### config.mk
export PLATFORM = asap7
export DESIGN_NAME = idli_alu_m
export DESIGN_NICKNAME = d
export VERILOG_FILES = /design/src/rtl/idli_alu_m.sv
export SDC_FILE = /design/constraint.sdc
export NUM_CORES = 1
export LEC_CHECK = 0
export BUFFER_PORTS_ARGS = -buffer_cell BUFx2_ASAP7_75t_R
export CORE_ASPECT_RATIO = 0.7
export CORE_MARGIN = 2.5
export CORE_UTILIZATION = 59
export CORNER = TC
export DETAILED_ROUTE_END_ITERATION = 10
export PLACE_DENSITY = 0.8
export SLEW_MARGIN = 15
export SYNTH_ARGS = -nofsm -noshare
export SYNTH_HDL_FRONTEND = slang
export SYNTH_SLANG_ARGS = --single-unit
### constraint.sdc
# times in ps, capacitances in fF
create_clock -name i_alu_gck -period 805 [get_ports i_alu_gck]
set_clock_uncertainty 15 [all_clocks]
set_input_delay 161 -clock i_alu_gck [delete_from_list [all_inputs] [get_ports i_alu_gck]]
set_output_delay 161 -clock i_alu_gck [all_outputs]
set_load 1 [all_outputs]
### src/rtl/idli_alu_m.sv
// ---------------------------------------------------------------------------
// idli_alu_m : nibble-serial 16-bit ALU, LSB nibble first, 4 cycles per op.
// Rev 1.0
// ---------------------------------------------------------------------------
`default_nettype none

module idli_alu_m (
    input  logic       i_alu_gck,
    input  logic       i_alu_rst,
    input  logic       i_alu_start,
    input  logic [2:0] i_alu_op,
    input  logic [3:0] i_alu_lhs,
    input  logic [3:0] i_alu_rhs,
    output logic [3:0] o_alu_out,
    output logic       o_alu_out_vld,
    output logic       o_alu_done,
    output logic       o_alu_carry,
    output logic       o_alu_zero
);

    localparam logic [2:0] C_OP_ADD  = 3'd0;
    localparam logic [2:0] C_OP_SUB  = 3'd1;
    localparam logic [2:0] C_OP_AND  = 3'd2;
    localparam logic [2:0] C_OP_ANDN = 3'd3;
    localparam logic [2:0] C_OP_OR   = 3'd4;
    localparam logic [2:0] C_OP_XOR  = 3'd5;
    localparam logic [2:0] C_OP_INC  = 3'd6;

    typedef enum logic [0:0] {
        IDLE = 1'b0,
        BUSY = 1'b1
    } state_t;

    state_t     r_state, w_state_nxt;
    logic [1:0] r_cnt, w_cnt_nxt;
    logic [2:0] r_op;
    logic       r_carry;
    logic       r_zacc;
    logic       r_flag_c;
    logic       r_flag_z;

    logic       w_start_idle;
    logic       w_start_b2b;
    logic       w_active;
    logic       w_first;
    logic [2:0] w_op;
    logic       w_cin;
    logic [4:0] w_sum;
    logic [3:0] w_out;
    logic       w_done;
    logic       w_zacc_nxt;

    assign w_start_idle = (r_state == IDLE) && i_alu_start;
    // A start on the last nibble queues the next op; its nibble 0 follows at cnt 0.
    assign w_start_b2b  = (r_state == BUSY) && (r_cnt == 2'd3) && i_alu_start;
    assign w_active     = w_start_idle || (r_state == BUSY);
    assign w_first      = w_start_idle || ((r_state == BUSY) && (r_cnt == 2'd0));
    assign w_op         = w_start_idle ? i_alu_op : r_op;
    assign w_cin        = w_first ? ((w_op == C_OP_SUB) || (w_op == C_OP_INC)) : r_carry;

    always_comb begin
        w_sum = 5'd0;
        case (w_op)
            C_OP_ADD:  w_sum = {1'b0, i_alu_lhs} + {1'b0, i_alu_rhs} + {4'd0, w_cin};
            C_OP_SUB:  w_sum = {1'b0, i_alu_lhs} + {1'b0, ~i_alu_rhs} + {4'd0, w_cin};
            C_OP_INC:  w_sum = {1'b0, i_alu_lhs} + {4'd0, w_cin};
            C_OP_AND:  w_sum = {1'b0, i_alu_lhs & i_alu_rhs};
            C_OP_ANDN: w_sum = {1'b0, i_alu_lhs & ~i_alu_rhs};
            C_OP_OR:   w_sum = {1'b0, i_alu_lhs | i_alu_rhs};
            C_OP_XOR:  w_sum = {1'b0, i_alu_lhs ^ i_alu_rhs};
            default:   w_sum = {1'b0, i_alu_rhs};
        endcase
    end

    assign w_out      = w_active ? w_sum[3:0] : 4'd0;
    assign w_done     = (r_state == BUSY) && (r_cnt == 2'd3);
    assign w_zacc_nxt = (w_first ? 1'b0 : r_zacc) | (|w_out);

    always_comb begin
        w_state_nxt = r_state;
        w_cnt_nxt   = r_cnt;
        case (r_state)
            IDLE: begin
                if (i_alu_start) begin
                    w_state_nxt = BUSY;
                    w_cnt_nxt   = 2'd1;
                end
            end
            BUSY: begin
                if (r_cnt == 2'd3) begin
                    w_state_nxt = i_alu_start ? BUSY : IDLE;
                    w_cnt_nxt   = 2'd0;
                end else begin
                    w_cnt_nxt = r_cnt + 2'd1;
                end
            end
            default: begin
                w_state_nxt = IDLE;
                w_cnt_nxt   = 2'd0;
            end
        endcase
    end

    always_ff @(posedge i_alu_gck or posedge i_alu_rst) begin
        if (i_alu_rst) begin
            r_state  <= IDLE;
            r_cnt    <= 2'd0;
            r_op     <= 3'd0;
            r_carry  <= 1'b0;
            r_zacc   <= 1'b0;
            r_flag_c <= 1'b0;
            r_flag_z <= 1'b0;
        end else begin
            r_state <= w_state_nxt;
            r_cnt   <= w_cnt_nxt;
            if (w_start_idle || w_start_b2b) begin
                r_op <= i_alu_op;
            end
            if (w_active) begin
                r_carry <= w_sum[4];
                r_zacc  <= w_zacc_nxt;
            end
            if (w_done) begin
                r_flag_c <= w_sum[4];
                r_flag_z <= ~w_zacc_nxt;
            end
        end
    end

    assign o_alu_out     = w_out;
    assign o_alu_out_vld = w_active;
    assign o_alu_done    = w_done;
    assign o_alu_carry   = r_flag_c;
    assign o_alu_zero    = r_flag_z;

endmodule

`default_nettype wire

### asap7_excerpts/config.mk
# From asap7/config.mk (excerpt)
# A value set with ?= is a default, which the design's own settings replace.
export DONT_USE_CELLS          = *x1p*_ASAP7* *xp*_ASAP7*
export DONT_USE_CELLS          += SDF* ICG*
export IO_PLACER_H             ?= M4
export IO_PLACER_V             ?= M5
export PLACE_DENSITY ?= 0.60
export MIN_ROUTING_LAYER       ?= M2
export MIN_CLK_ROUTING_LAYER   ?= M4
export MAX_ROUTING_LAYER       ?= M7
### asap7_excerpts/tech.lef
# From asap7/lef/asap7_tech_1x_201209.lef (excerpt)
LAYER M1
  TYPE ROUTING ;
  DIRECTION VERTICAL ;
  PITCH 0.036 ;
  WIDTH 0.018 ;
END M1
LAYER M2
  TYPE ROUTING ;
  DIRECTION HORIZONTAL ;
  WIDTH 0.018 ;
  PITCH 0.045 0.036 ;
END M2
LAYER M3
  TYPE ROUTING ;
  DIRECTION VERTICAL ;
  PITCH 0.036 ;
  WIDTH 0.018 ;
END M3
LAYER M4
  TYPE ROUTING ;
  DIRECTION HORIZONTAL ;
  PITCH 0.048 ;
  WIDTH 0.024 ;
END M4
LAYER M5
  TYPE ROUTING ;
  DIRECTION VERTICAL ;
  PITCH 0.048 ;
  WIDTH 0.024 ;
END M5
LAYER M6
  TYPE ROUTING ;
  DIRECTION HORIZONTAL ;
  PITCH 0.064 ;
  WIDTH 0.032 ;
END M6
LAYER M7
  TYPE ROUTING ;
  DIRECTION VERTICAL ;
  PITCH 0.064 ;
  WIDTH 0.032 ;
  TYPE ROUTING ;
  DIRECTION VERTICAL ;
END M7
# From asap7/lef/asap7sc7p5t_28_R_1x_220121a.lef (excerpt)
SITE asap7sc7p5t
  CLASS CORE ;
  SIZE 0.054 BY 0.270 ;
END asap7sc7p5t
### asap7_excerpts/setRC.tcl
# From asap7/setRC.tcl (excerpt)
# kohm/um and fF/um, for estimates until the routed wires are extracted.
set_layer_rc -layer M2 -resistance 4.62311E-02 -capacitance 1.84542E-01
set_layer_rc -layer M3 -resistance 3.63251E-02 -capacitance 1.53955E-01
set_layer_rc -layer M4 -resistance 2.03083E-02 -capacitance 1.89434E-01
set_layer_rc -layer M5 -resistance 1.93005E-02 -capacitance 1.71593E-01
set_layer_rc -layer M6 -resistance 1.18619E-02 -capacitance 1.76146E-01
set_layer_rc -layer M7 -resistance 1.25311E-02 -capacitance 1.47030E-01
set_wire_rc -signal -resistance 3.23151E-02 -capacitance 1.73323E-01
set_wire_rc -clock -resistance 5.13971E-02 -capacitance 1.44549E-01
### asap7_excerpts/cells.lib
/* An excerpt, not the whole library; the values are those that the flow read. It holds, for a
   selection of cell families, the type with the most instances after synthesis. Some cells of the
   worst setup path after layout are included. Some of that path's arcs have their delay table, with
   only the index points near the path's slews and loads. All files have the units and conditions of
   the first. Everything else is left out. */
/* asap7/lib/NLDM/asap7sc7p5t_AO_RVT_TT_nldm_211120.lib.gz */
library (asap7sc7p5t_AO_RVT_TT_nldm_211120) {
  delay_model : table_lookup;
  capacitive_load_unit (1,ff);
  leakage_power_unit : "1pW";
  time_unit : "1ps";
  voltage_unit : "1V";
  nom_temperature : 25;
  nom_voltage : 0.7;
  operating_conditions (PVT_0P7V_25C) {
    process : 1;
    temperature : 25;
    voltage : 0.7;
  }
  lu_table_template (delay_template_7x7_x1) {
    variable_1 : input_net_transition;
    variable_2 : total_output_net_capacitance;
  }
  cell (AO21x1_ASAP7_75t_R) {
    area : 0.08748;
    pin (Y) {
      direction : output;
      function : "(A1 * A2) + (B)";
      max_capacitance : 46.08;
      timing () {
        related_pin : "A1";
        timing_sense : positive_unate;
        timing_type : combinational;
        cell_fall (delay_template_7x7_x1) {
          index_1 ("5, 10");
          index_2 ("0.72, 1.44, 2.88");
          values ( \
            "19.7031, 22.7409, 27.9998", \
            "21.1685, 24.2102, 29.479" \
          );
        }
      }
    }
    pin (A1) {
      direction : input;
      capacitance : 0.556025;
    }
    pin (A2) {
      direction : input;
      capacitance : 0.57002;
    }
    pin (B) {
      direction : input;
      capacitance : 0.570737;
    }
  }
}
/* asap7/lib/NLDM/asap7sc7p5t_INVBUF_RVT_TT_nldm_220122.lib.gz */
library (asap7sc7p5t_INVBUF_RVT_TT_nldm_211120) {
  lu_table_template (delay_template_7x7_x1) {
    variable_1 : input_net_transition;
    variable_2 : total_output_net_capacitance;
  }
  cell (BUFx2_ASAP7_75t_R) {
    area : 0.0729;
    pin (Y) {
      direction : output;
      function : "A";
      max_capacitance : 92.16;
      timing () {
        related_pin : "A";
        timing_sense : positive_unate;
        timing_type : combinational;
        cell_rise (delay_template_7x7_x1) {
          index_1 ("5, 10, 20");
          index_2 ("1.44, 2.88");
          values ( \
            "17.1391, 20.4947", \
            "18.9382, 22.2233", \
            "22.2077, 25.515" \
          );
        }
      }
    }
    pin (A) {
      direction : input;
      capacitance : 0.534279;
    }
  }
  cell (INVx1_ASAP7_75t_R) {
    area : 0.04374;
    leakage_power () {
      value : 51.1588;
    }
    pin (Y) {
      direction : output;
      function : "!A";
      max_capacitance : 46.08;
    }
    pin (A) {
      direction : input;
      capacitance : 0.619928;
    }
  }
}
/* asap7/lib/NLDM/asap7sc7p5t_OA_RVT_TT_nldm_211120.lib.gz */
library (asap7sc7p5t_OA_RVT_TT_nldm_211120) {
  lu_table_template (delay_template_7x7_x1) {
    variable_1 : input_net_transition;
    variable_2 : total_output_net_capacitance;
  }
  cell (OA21x2_ASAP7_75t_R) {
    area : 0.10206;
    leakage_power () {
      value : 177.822;
    }
    pin (Y) {
      direction : output;
      function : "(A1 * B) + (A2 * B)";
      max_capacitance : 92.16;
      timing () {
        related_pin : "A1";
        timing_sense : positive_unate;
        timing_type : combinational;
        cell_fall (delay_template_7x7_x1) {
          index_1 ("20, 40, 80");
          index_2 ("2.88, 5.76");
          values ( \
            "31.1131, 36.8611", \
            "35.7356, 41.5246", \
            "42.8197, 48.804" \
          );
        }
      }
    }
    pin (A1) {
      direction : input;
      capacitance : 0.554684;
    }
    pin (A2) {
      direction : input;
      capacitance : 0.584891;
    }
    pin (B) {
      direction : input;
      capacitance : 0.572654;
    }
  }
}
/* asap7/lib/NLDM/asap7sc7p5t_SEQ_RVT_TT_nldm_220123.lib */
library (asap7sc7p5t_SEQ_RVT_TT_nldm_220123) {
  cell (DFFASRHQNx1_ASAP7_75t_R) {
    area : 0.37908;
    leakage_power () {
      value : 288.555;
    }
    pin (QN) {
      direction : output;
      function : "IQN";
      max_capacitance : 46.08;
    }
    pin (CLK) {
      direction : input;
      capacitance : 0.462899;
    }
    pin (D) {
      direction : input;
      capacitance : 0.561679;
    }
    pin (RESETN) {
      direction : input;
      capacitance : 0.73979;
    }
    pin (SETN) {
      direction : input;
      capacitance : 1.07945;
    }
    ff (IQN,IQNN) {
      clear : "!SETN";
      clocked_on : "CLK";
      next_state : "!D";
      preset : "!RESETN";
    }
  }
}
/* asap7/lib/NLDM/asap7sc7p5t_SIMPLE_RVT_TT_nldm_211120.lib.gz */
library (asap7sc7p5t_SIMPLE_RVT_TT_nldm_211120) {
  lu_table_template (delay_template_7x7_x1) {
    variable_1 : input_net_transition;
    variable_2 : total_output_net_capacitance;
  }
  cell (NAND2x1_ASAP7_75t_R) {
    area : 0.08748;
    leakage_power () {
      value : 91.2355;
    }
    pin (Y) {
      direction : output;
      function : "(!A) + (!B)";
      max_capacitance : 46.08;
      timing () {
        related_pin : "B";
        timing_sense : negative_unate;
        timing_type : combinational;
        cell_rise (delay_template_7x7_x1) {
          index_1 ("20, 40");
          index_2 ("2.88, 5.76");
          values ( \
            "22.6515, 34.1504", \
            "29.8862, 41.8162" \
          );
        }
      }
    }
    pin (A) {
      direction : input;
      capacitance : 0.990183;
    }
    pin (B) {
      direction : input;
      capacitance : 0.990331;
    }
  }
  cell (NOR2x1_ASAP7_75t_R) {
    area : 0.08748;
    pin (Y) {
      direction : output;
      function : "(!A * !B)";
      max_capacitance : 46.08;
      timing () {
        related_pin : "A";
        timing_sense : negative_unate;
        timing_type : combinational;
        cell_fall (delay_template_7x7_x1) {
          index_1 ("40, 80");
          index_2 ("1.44, 2.88, 5.76, 11.52");
          values ( \
            "21.9899, 28.065, 37.7846, 56.781", \
            "29.4085, 37.7984, 50.833, 71.2877" \
          );
        }
      }
    }
    pin (A) {
      direction : input;
      capacitance : 1.00136;
    }
    pin (B) {
      direction : input;
      capacitance : 1.01718;
    }
  }
  cell (OR3x1_ASAP7_75t_R) {
    area : 0.08748;
    leakage_power () {
      value : 98.7865;
    }
    pin (Y) {
      direction : output;
      function : "(A) + (B) + (C)";
      max_capacitance : 46.08;
    }
    pin (A) {
      direction : input;
      capacitance : 0.591509;
    }
    pin (B) {
      direction : input;
      capacitance : 0.553062;
    }
    pin (C) {
      direction : input;
      capacitance : 0.553348;
    }
  }
}
==> The excerpt's cells in the synthesized netlist <==
{ "synth_cell_usage": {"columns": ["cell", "n", "area_um2"], "rows": [
  ["NAND2x1", 25, 2.187],
  ["INVx1", 22, 0.962],
  ["OA21x2", 14, 1.429],
  ["DFFASRHQNx1", 10, 3.791],
  ["OR3x1", 10, 0.875],
  ["AO21x1", 9, 0.787],
  ["NOR2x1", 6, 0.525],
  ["BUFx2", 4, 0.292],
  ["types not in the excerpt (32)", 86, 11.008],
  ["all cells", 186, 21.855]
]} }

==> Slew, load and delay along the final worst setup path <==
Extracted parasitics: loads include the wires, and delays are computed at the effective capacitance, not at the whole load.
{ "layout_launch": {"path_type": "input to output", "port_arrival_ps": 161.0} }
{ "layout_arcs": {"columns": ["cell", "pins", "edges", "wire_delay_in_ps", "in_slew_ps", "output_load_fF", "arc_delay_ps", "out_arrival_ps"], "rows": [
  ["BUFx2", "A -> Y", "fall -> fall", 0.1, 0.2, 6.67, 26.3, 187.4],
  ["NAND2x2", "B -> Y", "fall -> rise", 0.6, 28.1, 8.06, 30.2, 218.2],
  ["NAND2x1", "B -> Y", "rise -> fall", 0.7, 62.0, 2.26, 23.6, 242.5],
  ["NAND2x1", "B -> Y", "fall -> rise", 0.2, 29.1, 3.81, 29.5, 272.2],
  ["NOR2x1", "A -> Y", "rise -> fall", 0.6, 41.9, 5.47, 37.0, 309.8],
  ["OA21x2", "A1 -> Y", "fall -> fall", 0.4, 48.0, 3.39, 38.1, 348.4],
  ["FAx1", "CI -> CON", "fall -> rise", 0.2, 18.9, 0.67, 22.4, 370.9],
  ["INVx1", "A -> Y", "rise -> fall", 0.0, 35.9, 2.80, 22.8, 393.7],
  ["FAx1", "CI -> CON", "fall -> rise", 0.3, 27.0, 1.87, 34.7, 428.7],
  ["XNOR2x2", "A -> Y", "rise -> fall", 0.1, 53.7, 0.57, 43.2, 472.0],
  ["AO221x1", "C -> Y", "fall -> fall", 0.0, 9.3, 0.87, 31.1, 503.2],
  ["OA21x2", "B -> Y", "fall -> fall", 0.1, 13.5, 0.74, 18.5, 521.8],
  ["AND4x1", "D -> Y", "fall -> fall", 0.1, 8.8, 0.86, 17.8, 539.7],
  ["AO21x1", "A1 -> Y", "fall -> fall", 0.1, 9.5, 2.34, 27.3, 567.1],
  ["INVx2", "A -> Y", "fall -> rise", 0.1, 20.9, 1.19, 10.6, 577.7],
  ["BUFx2", "A -> Y", "rise -> rise", 0.0, 11.1, 1.28, 18.9, 596.6]
]} }
{ "layout_path_end": {"arrival_ps": 596.7, "t_required_ps": 629.0, "slack_ps": 32.3} }

==> impl_metrics.env <==
export IMPL_netlist_area_sq_um=21.9
export IMPL_setup_violations_final=0
export IMPL_netlist_instances=186
export IMPL_setup_tns_ps=0
export IMPL_netSwitchingPower_uw=90.2
export IMPL_crit_family="simple AND/OR/NAND/NOR gates"
export IMPL_numCtsBuffers=3
export IMPL_diodes=0
export IMPL_dp_hpwl_um=419
export IMPL_min_from="o_alu_zero$_DFFE_PP0P_"
export IMPL_dr_first_iter_drc_count=98
export IMPL_final_cell_mix="NAND2x1, BUFx2, INVx1"
export IMPL_worstSetupStartpoint="i_alu_start"
export IMPL_final_common_cell="NAND2x1"
export IMPL_grt_pass1_vias=1613
export IMPL_power_density_nw_per_um2=8000
export IMPL_critPathLaunchType="input pin"
export IMPL_cts_max_path_buffers=2
export IMPL_grt_pass1_wl_um=807
export IMPL_numPortBuffers=21
export IMPL_rsz0062_at_grt="no"
export IMPL_worst_path_max_fanout=9
export IMPL_root_buffer="BUFx2"
export IMPL_status="finished, final reports clean"
export IMPL_post_route_min_period_ps=773
export IMPL_end_kind="output port"
export IMPL_dieHeight_um=10.1
export IMPL_wl_m4_um=79
export IMPL_ys_seq_area_share_pct=17.3
export IMPL_vias=1796
export IMPL_drc_errors=0
export IMPL_finalCritPeriodShare_pct=96.0
export IMPL_timing_critical_path_buf_inv=4
export IMPL_m2_length_um=182
export IMPL_coreArea_sq_um=35.2
export IMPL_drive_gt1_share_pct=40.4
export IMPL_power_uw=196
export IMPL_insertion_delay_ps=40
export IMPL_grt_use_total_pct=4.95
export IMPL_maxSlewViolCount=0
export IMPL_first_pass_iters=4
export IMPL_path_cells="BUFx2, NAND2x2, NAND2x1, NAND2x1, NOR2x1, OA21x2, FAx1, INVx1, FAx1, XNOR2x2, AO221x1, OA21x2, AND4x1, AO21x1, INVx2, BUFx2"
export IMPL_fin_ws_ps=32.3
export IMPL_io_pins=22
export IMPL_finalHoldViolCount=0
export IMPL_cp_data_required_time_ps=629
export IMPL_rows=18
export IMPL_synth_warnings=1
export IMPL_maxSlewHeadroom_pct=63.0
export IMPL_seqPwrFrac_pct=17.8
export IMPL_cts_tree="done"
export IMPL_p_clk_share_pct=6.7
export IMPL_dieArea_sq_um=124
export IMPL_worst_path_max_delay_cell="XNOR2x2"
export IMPL_swShare_pct=46.0
export IMPL_maxCapViolCount=0
export IMPL_slowest_delay_ps=43
export IMPL_wl_um=501
export IMPL_power_static_leakage_uw=0.0174
export IMPL_worst_pin_slew_ps=118
export IMPL_start_util_pct=62.1
export IMPL_post_cts_resized=0
export IMPL_path_clk_slew_ps=20
export IMPL_cts_htree_levels=1
export IMPL_fmax_ghz=1.29
export IMPL_ant_nets=0
export IMPL_area_growth_pct=12.1
export IMPL_timing_rr_start="r_state$_DFF_PP0_"
export IMPL_internal_power_uw=106
export IMPL_fillers=201
export IMPL_grt_max_degree=14
export IMPL_viasPerCell=7.21
export IMPL_worstSetupPathType="in2out"
export IMPL_clock_sinks=10
export IMPL_cp_arrival_ps=597
export IMPL_synth_seq_cells=10
export IMPL_place_worst_setup_slack_ps=38.4
export IMPL_hp_class="reg2reg"
export IMPL_wl_per_cell_um=2.01
export IMPL_hold_ws_ps=55.0
export IMPL_cts_setup_buffers=0
export IMPL_ys_types=40
export IMPL_combPwrFrac_pct=75.5
export IMPL_postCtsHoldBufs=0
export IMPL_wl_m3_um=219
export IMPL_gr_total_overflow=0
export IMPL_avgSynthCellArea_sq_um=0.118
export IMPL_nets=232
export IMPL_gp_congestion=0.555
export IMPL_ir_drop_uv=1740
export IMPL_die_width_um=12.3
state kept, by name, indices dropped and copies added, names as in the netlist:
signal       flops
o_alu_carry      1
r_cnt            2
r_zacc           1
r_state          1
r_op             3
r_carry          1
o_alu_zero       1
power by group through the flow:
stage	sequential [uW]	clock [uW]	combinational [uW]
CTS	34.9	13.0	147
finish	34.8	13.2	148
global route	35.6	13.6	154
detailed placement	35.2	0	147
floorplan	31.2	0	130
global placement	34.9	0	145
synthesized netlist by cell type, drive strengths merged:
| master | instances | share of area [%] |
|---|---|---|
| NAND2 | 28 | 12 |
| INV | 25 | 5.4 |
| OA21 | 14 | 6.5 |
| DFFASRHQN | 10 | 17 |
| OR3 | 10 | 4.0 |
| XNOR2 | 10 | 7.5 |
| AO21 | 9 | 3.6 |
| AND2 | 8 | 3.5 |
| BUF | 7 | 3.3 |
| NOR2 | 7 | 3.1 |
| AND3 | 6 | 2.4 |
| MAJ | 6 | 3.6 |
| OR2 | 6 | 2.4 |
| AND4 | 5 | 2.5 |
| AO221 | 5 | 3.4 |
| AO32 | 5 | 2.7 |
| FA | 4 | 3.7 |
| OA211 | 4 | 2.1 |
| AOI21 | 3 | 1.6 |
| OAI21 | 3 | 1.6 |
| AO22 | 2 | 1.2 |
| AO222 | 1 | 0.80 |
| AO31 | 1 | 1.1 |
| AOI211 | 1 | 0.80 |
| AOI22 | 1 | 0.67 |
| OA221 | 1 | 1.1 |
| OA33 | 1 | 0.67 |
| OAI22 | 1 | 0.67 |
| OR5 | 1 | 0.60 |
| TIEHI | 1 | 0.20 |
worst paths after layout:
check	end	slack, ps	cells after the start
setup / recovery	o_alu_out[2]	32	16
hold / removal	o_alu_zero$_DFFE_PP0P_	55	2
setup reg to reg	r_zacc$_DFFE_PP0P_	217	15
hold reg to reg	o_alu_zero$_DFFE_PP0P_	55	2
max in group asynchronous	r_carry$_DFFE_PP0P_	633	2
min in group asynchronous	r_op[2]$_DFFE_PP0P_	120	2
final cells by class:
cell class                 instances  area (sq um)  area share (%)
tie                               10         0.437            1.79
sequential                        10          3.79            15.5
multi-input combinational        143          16.1            65.8
tap                               36          1.05            4.29
clock buffer                       4         0.394            1.61
timing repair buffer              21          1.53            6.25
inverter                          25          1.18            4.82
kinds of logic (layout without fill, tap and decap cells):
family | after synthesis | in the layout | share of synthesized area (%)
simple gates | 71 | 71 | 30.4
compound gates | 52 | 52 | 28.5
buf+inv | 32 | 50 | 8.74
fa+ha+maj | 10 | 10 | 7.34
xor+xnor | 10 | 10 | 7.47
flops | 10 | 10 | 17.3
other cells | 1 | 10 | 0.200
per-stage QoR:
| step | utilization (%) | cell area, sq um | instances |
|---|---|---|---|
| after floorplan | - | 22.2 | 195 |
| after detailed placement | 68.5 | 24.1 | 245 |
| final | 69.7 | 24.5 | 249 |
| after global placement | 68.5 | 24.1 | 245 |
| after CTS | 69.7 | 24.5 | 249 |
| after global routing | 69.7 | 24.5 | 249 |
tightest hold or removal path: stages, from the launching register on:
cell         delay [ps]
DFFASRHQNx1          54
INVx1                10
AO22x1               22
per-layer routing:
metal / up-vias / part of all wire (%) / global-route usage (%)
M1: 681 / - / -
M2: 957 / 36 / 12.0
M3: 144 / 44 / 8.71
M4: 14 / 16 / 2.09
M5: 0 / 3.8 / 1.35
M6: 0 / 0 / 0
M7: - / 0 / 0
No activity file was read; power rests on OpenSTA's default activity.
